File: src/rtl/hazard_scheduler.sv
// hazard_scheduler: shadow scoreboard of in-flight GRF writes (E/M/W) plus a
// mult/div busy counter; produces ID-stage forward selects and the F/D/E
// stall/bubble controls for the five-stage pipeline.
module hazard_scheduler #(
    parameter int MULT_CYCLES = 5,
    parameter int DIV_CYCLES  = 10
) (
    input  logic       clk,
    input  logic       reset,
    input  logic [4:0] regA1,
    input  logic [4:0] regA2,
    input  logic [1:0] TuseRs,
    input  logic [1:0] TuseRt,
    input  logic [4:0] regA3,
    input  logic       regWrite,
    input  logic [1:0] TnewD,
    input  logic       mdStart,
    input  logic       mdIsDiv,
    input  logic       mdUse,
    output logic       stall,
    output logic       enPC,
    output logic       enD,
    output logic       clrE,
    output logic [1:0] regRD1Forward,
    output logic [1:0] regRD2Forward,
    output logic       mdBusy
);

    localparam int MAX_CYCLES = (MULT_CYCLES > DIV_CYCLES) ? MULT_CYCLES : DIV_CYCLES;
    localparam int CNT_W      = ($clog2(MAX_CYCLES + 1) < 4) ? 4 : $clog2(MAX_CYCLES + 1);

    typedef struct packed {
        logic       valid;
        logic [4:0] addr;
        logic [1:0] tnew;
    } entry_t;

    entry_t           e_ent;
    entry_t           m_ent;
    entry_t           w_ent;
    logic [CNT_W-1:0] md_count;

    logic stall_rs;
    logic stall_rt;
    logic stall_md;

    // Remaining cycles until the result exists, one stage later.
    function automatic logic [1:0] tnew_dec(input logic [1:0] t);
        return (t == 2'd0) ? 2'd0 : t - 2'd1;
    endfunction

    // Entry writes register a but cannot deliver it by the time it is consumed.
    function automatic logic pending(input entry_t ent, input logic [4:0] a,
                                     input logic [1:0] tuse);
        return ent.valid && (ent.addr == a) && (ent.tnew > tuse);
    endfunction

    // W entries always have tnew==0 by construction, so their term never
    // fires; it is kept so a longer-latency producer would still be covered.
    function automatic logic operand_stall(input logic [4:0] a, input logic [1:0] tuse,
                                           input entry_t e, input entry_t m,
                                           input entry_t w);
        return (a != 5'd0) && (tuse != 2'd3) &&
               (pending(e, a, tuse) || pending(m, a, tuse) || pending(w, a, tuse));
    endfunction

    // Youngest ready producer wins; W is covered by GRF write-through.
    function automatic logic [1:0] fwd_sel(input logic [4:0] a, input entry_t e,
                                           input entry_t m);
        if (a == 5'd0)
            return 2'd0;
        if (e.valid && (e.addr == a) && (e.tnew == 2'd0))
            return 2'd1;
        if (m.valid && (m.addr == a) && (m.tnew == 2'd0))
            return 2'd2;
        return 2'd0;
    endfunction

    // Hazard detection and forward selection from the current scoreboard.
    always_comb begin
        stall_rs      = operand_stall(regA1, TuseRs, e_ent, m_ent, w_ent);
        stall_rt      = operand_stall(regA2, TuseRt, e_ent, m_ent, w_ent);
        stall_md      = mdUse && mdBusy;
        stall         = stall_rs || stall_rt || stall_md;
        enPC          = ~stall;
        enD           = ~stall;
        clrE          = stall;
        regRD1Forward = fwd_sel(regA1, e_ent, m_ent);
        regRD2Forward = fwd_sel(regA2, e_ent, m_ent);
    end

    assign mdBusy = (md_count != '0);

    // Scoreboard advance; a stall injects a bubble into E, $0 is never tracked.
    always_ff @(posedge clk) begin
        if (reset) begin
            e_ent <= '0;
            m_ent <= '0;
            w_ent <= '0;
        end else begin
            w_ent <= {m_ent.valid, m_ent.addr, tnew_dec(m_ent.tnew)};
            m_ent <= {e_ent.valid, e_ent.addr, tnew_dec(e_ent.tnew)};
            e_ent <= {regWrite && !stall && (regA3 != 5'd0), regA3, tnew_dec(TnewD)};
        end
    end

    // Mult/div busy counter; a new issue reloads even while counting down.
    always_ff @(posedge clk) begin
        if (reset) begin
            md_count <= '0;
        end else if (mdStart && !stall) begin
            md_count <= mdIsDiv ? CNT_W'(DIV_CYCLES) : CNT_W'(MULT_CYCLES);
        end else if (md_count != '0) begin
            md_count <= md_count - 1'b1;
        end
    end

endmodule

File: config.mk
export PLATFORM = ihp-sg13g2
export DESIGN_NAME = hazard_scheduler
export DESIGN_NICKNAME = d
export VERILOG_FILES = /design/src/rtl/hazard_scheduler.sv
export SDC_FILE = /design/constraint.sdc
export NUM_CORES = 1
export LEC_CHECK = 0
export ABC_CLOCK_PERIOD_IN_PS = 1700
export BUFFER_PORTS_ARGS = -buffer_cell sg13g2_buf_2
export CORE_MARGIN = 24
export CORE_UTILIZATION = 50
export CTS_CLUSTER_DIAMETER = 120
export CTS_CLUSTER_SIZE = 4
export DETAILED_ROUTE_END_ITERATION = 10
export MAX_ROUTING_LAYER = Metal4
export PLACE_DENSITY = 0.74
export SLEW_MARGIN = 20
export SYNTH_ARGS = -nofsm -noshare
export SYNTH_HDL_FRONTEND = slang
export SYNTH_SLANG_ARGS = --single-unit
File: constraint.sdc
create_clock -name clk -period 1.7 [get_ports clk]
set_input_delay 0.255 -clock clk [delete_from_list [all_inputs] [get_ports clk]]
set_output_delay 0.255 -clock clk [all_outputs]
set_load 0.1 [all_outputs]
File: ihp-sg13g2_excerpts/config.mk
# From ihp-sg13g2/config.mk (excerpt)
# The design's config.mk overrides what is set with ?=.
export DONT_USE_CELLS += \
sg13g2_lgcp_1 \
sg13g2_sighold \
sg13g2_slgcp_1 \
sg13g2_dfrbp_2
export IO_PLACER_V ?= Metal2
export IO_PLACER_H ?= Metal3
export MIN_ROUTING_LAYER    ?= Metal2
export MAX_ROUTING_LAYER    ?= Metal5
File: ihp-sg13g2_excerpts/tech.lef
# From ihp-sg13g2/lef/sg13g2_tech.lef (excerpt)
LAYER Metal2
  TYPE ROUTING ;
  DIRECTION VERTICAL ;
  PITCH 0.48 ;
  WIDTH 0.20 ;
END Metal2
LAYER Metal3
  TYPE ROUTING ;
  DIRECTION HORIZONTAL ;
  PITCH 0.42 ;
  WIDTH 0.20 ;
END Metal3
LAYER Metal4
  TYPE ROUTING ;
  DIRECTION VERTICAL ;
  PITCH 0.48 ;
  WIDTH 0.20 ;
END Metal4
LAYER Metal5
  TYPE ROUTING ;
  DIRECTION HORIZONTAL ;
  PITCH 0.42 ;
  WIDTH 0.20 ;
END Metal5
# From ihp-sg13g2/lef/sg13g2_stdcell.lef (excerpt)
SITE CoreSite
  CLASS CORE ;
  SIZE 0.48 BY 3.78 ;
END CoreSite
File: ihp-sg13g2_excerpts/setRC.tcl
# From ihp-sg13g2/setRC.tcl (excerpt)
# kohm/um and pF/um, for estimates until the routed wires are extracted.
set_layer_rc -layer Metal2 -resistance 2.53519E-03 -capacitance 1.69121E-04
set_layer_rc -layer Metal3 -resistance 1.54329E-03 -capacitance 1.82832E-04
set_layer_rc -layer Metal4 -resistance 6.31424E-04 -capacitance 1.66454E-04
set_layer_rc -layer Metal5 -resistance 6.84051E-04 -capacitance 8.57431E-05
set_wire_rc -signal -resistance 2.07259E-03 -capacitance 1.73072E-04
set_wire_rc -clock -resistance 2.48603E-03 -capacitance 1.44812E-04
File: ihp-sg13g2_excerpts/cells.lib
/* An excerpt, not the whole library; the values are those that the flow read. It holds, for a
   selection of cell families, the type with the most total area after synthesis. It also covers
   part of the worst setup path after layout. Delay tables are given for some arcs of that path.
   Further tables are examples, with their first few index points only. Everything else is left out.
   */
/* ihp-sg13g2/lib/sg13g2_stdcell_typ_1p20V_25C.lib */
library (sg13g2_stdcell_typ_1p20V_25C) {
  delay_model : table_lookup;
  capacitive_load_unit (1,pf);
  leakage_power_unit : "1pW";
  time_unit : "1ns";
  voltage_unit : "1V";
  nom_temperature : 25;
  nom_voltage : 1.2;
  operating_conditions (sg13g2_stdcell_typ_1p20V_25C) {
    process : 1;
    temperature : 25;
    voltage : 1.2;
  }
  lu_table_template (TIMING_DELAY_7x7ds1) {
    variable_1 : input_net_transition;
    variable_2 : total_output_net_capacitance;
  }
  power_lut_template (passive_POWER_7x1ds1) {
    variable_1 : input_transition_time;
  }
  cell (sg13g2_and4_1) {
    area : 14.5152;
    pin (X) {
      direction : "output";
      function : "(A*B*C*D)";
      max_capacitance : 0.3;
      timing () {
        related_pin : "D";
        timing_sense : positive_unate;
        timing_type : combinational;
        cell_rise (TIMING_DELAY_7x7ds1) {
          index_1 ("0.0186, 0.0966, 0.174, 0.3294, 0.6408, 1.263, 2.5074");
          index_2 ("0.001, 0.0234, 0.039, 0.0648, 0.108, 0.18, 0.3");
          values ( \
            "0.139669, 0.222515, 0.268042, 0.340424, 0.460277, 0.659686, 0.992166", \
            "0.167619, 0.250848, 0.296248, 0.368772, 0.488779, 0.688332, 1.02136", \
            "0.188147, 0.272422, 0.317811, 0.390374, 0.51056, 0.710065, 1.04319", \
            "0.219707, 0.306693, 0.352879, 0.425586, 0.545731, 0.74549, 1.07782", \
            "0.266848, 0.358678, 0.406037, 0.478739, 0.599117, 0.799065, 1.13135", \
            "0.328531, 0.433812, 0.482444, 0.556144, 0.67682, 0.876498, 1.209", \
            "0.406744, 0.535035, 0.590055, 0.667628, 0.790693, 0.991839, 1.32368" \
          );
        }
      }
    }
    pin (A) {
      direction : "input";
      capacitance : 0.00236977;
      rise_capacitance : 0.0023564;
      fall_capacitance : 0.00238314;
    }
    pin (B) {
      direction : "input";
      capacitance : 0.00249579;
      rise_capacitance : 0.00253026;
      fall_capacitance : 0.00246131;
    }
    pin (C) {
      direction : "input";
      capacitance : 0.00249119;
      rise_capacitance : 0.00253497;
      fall_capacitance : 0.00244741;
    }
    pin (D) {
      direction : "input";
      capacitance : 0.00249915;
      rise_capacitance : 0.00255237;
      fall_capacitance : 0.00244592;
    }
  }
  cell (sg13g2_buf_8) {
    area : 23.5872;
    pin (X) {
      direction : "output";
      function : "A";
      max_capacitance : 2.4;
      timing () {
        related_pin : "A";
        timing_sense : positive_unate;
        timing_type : combinational;
        cell_fall (TIMING_DELAY_7x7ds1) {
          index_1 ("0.0186, 0.0966, 0.174, 0.3294, 0.6408, 1.263, 2.5074");
          index_2 ("0.001, 0.1872, 0.312, 0.5184, 0.864, 1.44, 2.4");
          values ( \
            "0.0630408, 0.128584, 0.164302, 0.222447, 0.319423, 0.480942, 0.749679", \
            "0.100198, 0.166951, 0.202729, 0.260967, 0.357986, 0.519298, 0.787991", \
            "0.124937, 0.193854, 0.229647, 0.287936, 0.384826, 0.546217, 0.814808", \
            "0.160674, 0.234479, 0.270332, 0.328381, 0.425315, 0.58644, 0.855168", \
            "0.209615, 0.292884, 0.329405, 0.386781, 0.483137, 0.643491, 0.912004", \
            "0.270826, 0.368124, 0.405768, 0.465241, 0.5607, 0.720198, 0.98756", \
            "0.347584, 0.465706, 0.509064, 0.569767, 0.666411, 0.82741, 1.09411" \
          );
        }
      }
    }
    pin (A) {
      direction : "input";
      capacitance : 0.00856578;
      rise_capacitance : 0.00870885;
      fall_capacitance : 0.00842272;
    }
  }
  cell (sg13g2_dfrbpq_1) {
    area : 48.9888;
    cell_leakage_power : 510.516;
    pin (Q) {
      direction : "output";
      function : "IQ";
      max_capacitance : 0.3;
    }
    pin (CLK) {
      direction : "input";
      capacitance : 0.00276968;
      rise_capacitance : 0.00296935;
      fall_capacitance : 0.00253673;
      internal_power () {
        rise_power (passive_POWER_7x1ds1) {
          index_1 ("0.0186, 0.0966");
          values ( \
            "0.0110468, 0.0106605" \
          );
        }
      }
    }
    pin (D) {
      direction : "input";
      capacitance : 0.00141962;
      rise_capacitance : 0.00140953;
      fall_capacitance : 0.00142972;
    }
    pin (RESET_B) {
      direction : "input";
      capacitance : 0.00508666;
      rise_capacitance : 0.00509659;
      fall_capacitance : 0.00507838;
    }
    ff (IQ,IQN) {
      clear : "RESET_B'";
      clocked_on : "CLK";
      next_state : "D";
    }
  }
  cell (sg13g2_nor2b_1) {
    area : 9.072;
    cell_leakage_power : 130.258;
    pin (Y) {
      direction : "output";
      function : "!(A+!B_N)";
      max_capacitance : 0.3;
    }
    pin (A) {
      direction : "input";
      capacitance : 0.00292348;
      rise_capacitance : 0.00299738;
      fall_capacitance : 0.00284958;
    }
    pin (B_N) {
      direction : "input";
      capacitance : 0.00226593;
      rise_capacitance : 0.00229613;
      fall_capacitance : 0.00223574;
    }
  }
  cell (sg13g2_xor2_1) {
    area : 14.5152;
    cell_leakage_power : 184.817;
    pin (X) {
      direction : "output";
      function : "(A^B)";
      max_capacitance : 0.3;
    }
    pin (A) {
      direction : "input";
      capacitance : 0.00574527;
      rise_capacitance : 0.00581365;
      fall_capacitance : 0.00567688;
    }
    pin (B) {
      direction : "input";
      capacitance : 0.00513561;
      rise_capacitance : 0.00521677;
      fall_capacitance : 0.00505445;
    }
  }
}
== The excerpt's cells in the synthesized netlist ==
Instances and area
  dfrbpq_1: count 28, area 1371.7 um^2
  xor2_1: count 18, area 261.3 um^2
  nor2b_1: count 22, area 199.6 um^2
  and4_1: count 3, area 43.5 um^2
  other types (23): count 108, area 1088.6 um^2
  all cells: count 179, area 2964.7 um^2

== Cell delays on the worst setup path of the routed design ==
Loads are pin plus wire capacitance. Wire resistance can move a delay away from a plain table lookup.
Launch
  kind: reg-to-output
  clock arrival at the launching flip-flop: 0.1909 ns
Arc by arc
  dfrbpq_2: timing arc CLK->Q, transitions rise->fall, input wire delay 0.0000 ns, input slew 0.0431 ns, load 0.0151 pF, arc delay 0.1977 ns
  xor2_1: timing arc B->X, transitions fall->fall, input wire delay 0.0002 ns, input slew 0.0361 ns, load 0.0079 pF, arc delay 0.1067 ns
  nor4_2: timing arc A->Y, transitions fall->rise, input wire delay 0.0001 ns, input slew 0.0672 ns, load 0.0100 pF, arc delay 0.1808 ns
  and4_1: timing arc D->X, transitions rise->rise, input wire delay 0.0001 ns, input slew 0.1438 ns, load 0.0042 pF, arc delay 0.1922 ns
  a221oi_1: timing arc C1->Y, transitions rise->fall, input wire delay 0.0000 ns, input slew 0.0434 ns, load 0.0092 pF, arc delay 0.0544 ns
  o21ai_1: timing arc A1->Y, transitions fall->rise, input wire delay 0.0001 ns, input slew 0.1086 ns, load 0.0108 pF, arc delay 0.1692 ns
  buf_2: timing arc A->X, transitions rise->rise, input wire delay 0.0002 ns, input slew 0.1416 ns, load 0.0124 pF, arc delay 0.1255 ns
  inv_4: timing arc A->Y, transitions rise->fall, input wire delay 0.0001 ns, input slew 0.0405 ns, load 0.0200 pF, arc delay 0.0337 ns
  buf_8: timing arc A->X, transitions fall->fall, input wire delay 0.0003 ns, input slew 0.0243 ns, load 0.1058 pF, arc delay 0.1014 ns
At the end point
  arrival time: 1.3554 ns
  required time: 1.4450 ns
  setup slack: 0.0896 ns

==> results.md <==
- Slew at the pin with the worst max-slew slack: 0.3270 ns
- Sequential element share of the synthesized area: 0.4627
- DRT Wirelength: 5545 um
- Die extent in y: 125 um
- Layout fillers: 274
- Detail Route Antenna Nets: 0
- Destination of the worst register-to-register timing path: md_count[0]
- Max-fanout violation count: 0
- Initial Util: 0.5375
- Areal power density over the cells: 445.9 nW/um^2
- Estimated wirelength of the detail-placed design: 4617 um
- Reg-to-reg critical path startpoint: e_ent[5]
- CTS Hold Bufs: 0
- Switching power share of the total: 0.2541
- Worst setup path startpoint: e_ent[5]
- H-tree level count: 2
- Path type of the worst min-delay path: input pin to flip-flop
- Register bit count reported by yosys: 28
- Global-route congestion overflow total: 0
- Clock-pin slew on the worst setup and hold paths: 0.05 ns
- Area grow syn2layout: 27.11%
- Floorplan core area: 5516 um^2
- Worst setup path class: flip-flop to output pin
- Total clock buffers created by CTS: 5
- Wire length of the first global-routing pass: 8683 um
- Max Fanout on Critical Path: 3
- Fraction of final layout cells sized beyond drive strength 1: 0.2253
- Routed len/inst: 21.92 um
- Buffers on Ports: 35
- CP Capture Point: enPC
- Sink Count: 28
- Violation count after the first detailed-routing iteration: 66
- Die X-Extent: 125 um
- Number of pins with negative max-slew slack in the final report: 0
- Worst setup EP type: output pin
- Largest voltage drop on the vdd net: 0.004596 V
- Weighted congestion at the end of routability-driven global placement: 0.6622
- Distinct cell type count of the synthesized netlist: 27
- Data arrival at the endpoint of the critical path: 1.36 ns
- Pre-CTS setup slack: 0.01173 ns
- Number of optimization iterations in the first detailed-route pass: 4
- DRC violation count after routing: 0
- Number of vias in the routed layout: 1,331
- Internal Pwr Total: 1253 uW
- Status: completed
- Setup-failing EPs final: 0
- Critical path launch point type: flip-flop
- Final Cycle Share: 0.9473
- PnR worst setup slack: 0.08960 ns
- Number of synthesis warnings: 1
- Maximum clock skew at final layout: 0.004323 ns
- Register-to-register setup slack: 0.31 ns
- Count of final hold-check violations: 0
- Number of max-cap violations: 0
- Number of nets in the layout: 282
- Slew HR: 0.8696
- Clock share of power: 0.141
- Setup repair after global routing missed its margin: yes
- Total GRT Usage: 0.06948
- LEAKAGE: 0.1289 uW
- Number of cell instances on the worst register-to-register path: 6
- TritonCTS clock tree: built
- Via density per instance: 5.261
- Core utilization of the finished layout: 0.6832
- Data required time of the critical path: 1.44 ns
- Minimum clock period: 1.610 ns
- Largest net degree at the start of global routing: 9
- Relative contribution of sequential cells to total power: 0.578
- Combinational fraction of design power: 0.281
- Inserted Diodes: 0
- FP Rows: 19
- Switching pwr: 426.9 uW
- Gate Count Post-Synth: 179
- Cell Area, Synth: 2965 um^2
- Clock latency of the later-clocked register in the worst-skew pair: 0.20 ns
- Num ports: 36
- Library cell used as clock root buffer: buf_4
- Initial antenna violation count: 0
- F_max: 0.6210 GHz
- Mean cell area of the mapped netlist: 16.56 um^2
- Floorplan die area: 15,630 um^2
- Via count of the first global-routing pass: 1,372
- Tap cell instance count: 0
- Buffer depth of the longest clock path: 2
cells in the final DEF (no fill, tap or decap), types with 5 or more instances in the layout:
master and n:
nand2b_1 7, nor2_1 6, dfrbpq_1 22, buf_1 10
nor2b_1 22, buf_2 32, xnor2_1 11, buf_4 6
dfrbpq_2 6, xor2_1 18, nor3_1 13, o21ai_1 6
nor4_2 6, nand3_1 6, inv_1 14, nor4_1 5
tiehi 28
worst min-delay path by stage:
stage / startpoint / end / slack, ns / cells after the start
2_1_floorplan: e_ent[7] / m_ent[7] / 0.27 / 2
3_3_place_gp: e_ent[7] / m_ent[7] / 0.29 / 2
3_5_place_dp: m_ent[3] / w_ent[3] / 0.30 / 1
4_1_cts: TnewD[0] / e_ent[0] / 0.18 / 2
5_1_grt: TnewD[0] / e_ent[0] / 0.17 / 2
6_report: TnewD[0] / e_ent[0] / 0.18 / 2
critical path, cell delays in order (launching register included):
cell and delay, ns:
dfrbpq_2 0.20, xor2_1 0.11, nor4_2 0.18, and4_1 0.19
a221oi_1 0.05, o21ai_1 0.17, buf_2 0.13, inv_4 0.03
buf_8 0.10
synthesized netlist by cell type:
master,count,area [um^2]
dfrbpq_1,28,1372
nor4_1,8,87.09
nand3_1,6,54.43
and2_1,1,9.072
a21o_1,1,12.70
mux2_1,4,72.58
or2_1,4,36.29
a22oi_1,1,10.85
o21ai_1,6,54.43
a21oi_1,3,27.22
nor2b_1,22,199.6
or4_1,1,14.52
nand2_1,4,29.03
nor3_2,1,16.33
xor2_1,18,261.3
nor4_2,3,65.32
tiehi,1,7.258
nor3_1,14,127.0
a221oi_1,3,43.55
nand2b_1,7,63.50
nor2_1,6,43.55
buf_1,5,36.29
xnor2_1,11,159.7
inv_1,15,81.65
and3_1,2,25.40
nand4_1,1,10.89
and4_1,3,43.55
registers in the layout (all words and copies together) (netlist names):
| signal | flops |
|---|---|
| e_ent | 8 |
| m_ent | 8 |
| md_count | 4 |
| w_ent | 8 |
cell type report:
class / count / area, um^2 / share of cell area
Clock buffer: 5 / 72.58 / 0.01926
Timing Repair Buffer: 47 / 515.3 / 0.1367
Inverter: 15 / 87.09 / 0.02311
Sequential cell: 28 / 1383 / 0.3669
Multi-Input combinational cell: 130 / 1508 / 0.4001
Tie cell: 28 / 203.2 / 0.05392
through the flow:
stage	hold WS [ns]	area, um^2	TNS (ns)	cells	total power [uW]
floorplan	0.2730	3215	-2.379	206	1301
global placement	0.2933	3569	0	241	1416
detailed placement	0.3007	3569	0	241	1420
CTS	0.1756	3651	-0.07230	247	1659
global route	0.1657	3769	-0.2234	253	1747
finish	0.1815	3769	0	253	1680
power by group through the flow:
stage / registers (uW) / clock network [uW] / logic (uW)
2_1_floorplan: 974 / 0 / 327
3_5_place_dp: 981 / 0 / 439
6_report: 971 / 236 / 473
5_1_grt: 974 / 270 / 503
3_3_place_gp: 980 / 0 / 436
4_1_cts: 969 / 246 / 444
timing repair:
action,4_1_cts,5_1_grt
pin swaps,1,6
setup endpoints to repair,4,4
gates resized for setup,0,14
setup buffers,1,6
hold endpoints to repair,0,0
logic make-up (layout without fill, tap and decap cells):
logic type	Yosys count	count (layout)	share of synthesized area
simple gates	83	83	0.2785
xor+xnor	29	29	0.1420
flops	28	28	0.4627
buf+inv	20	67	0.03978
compound gates	14	14	0.05017
mux	4	4	0.02448
other cells	1	28	0.002448
routing by layer:
| layer | global-route usage | wire (um) | vias up |
|---|---|---|---|
| Metal5 | - | 0 | - |
| Metal4 | 0.001478 | 166 | 0 |
| Metal3 | 0.08106 | 2511 | 26 |
| Metal2 | 0.1224 | 2867 | 557 |
| Metal1 | - | - | 748 |
(Power assumes the default switching activity.)
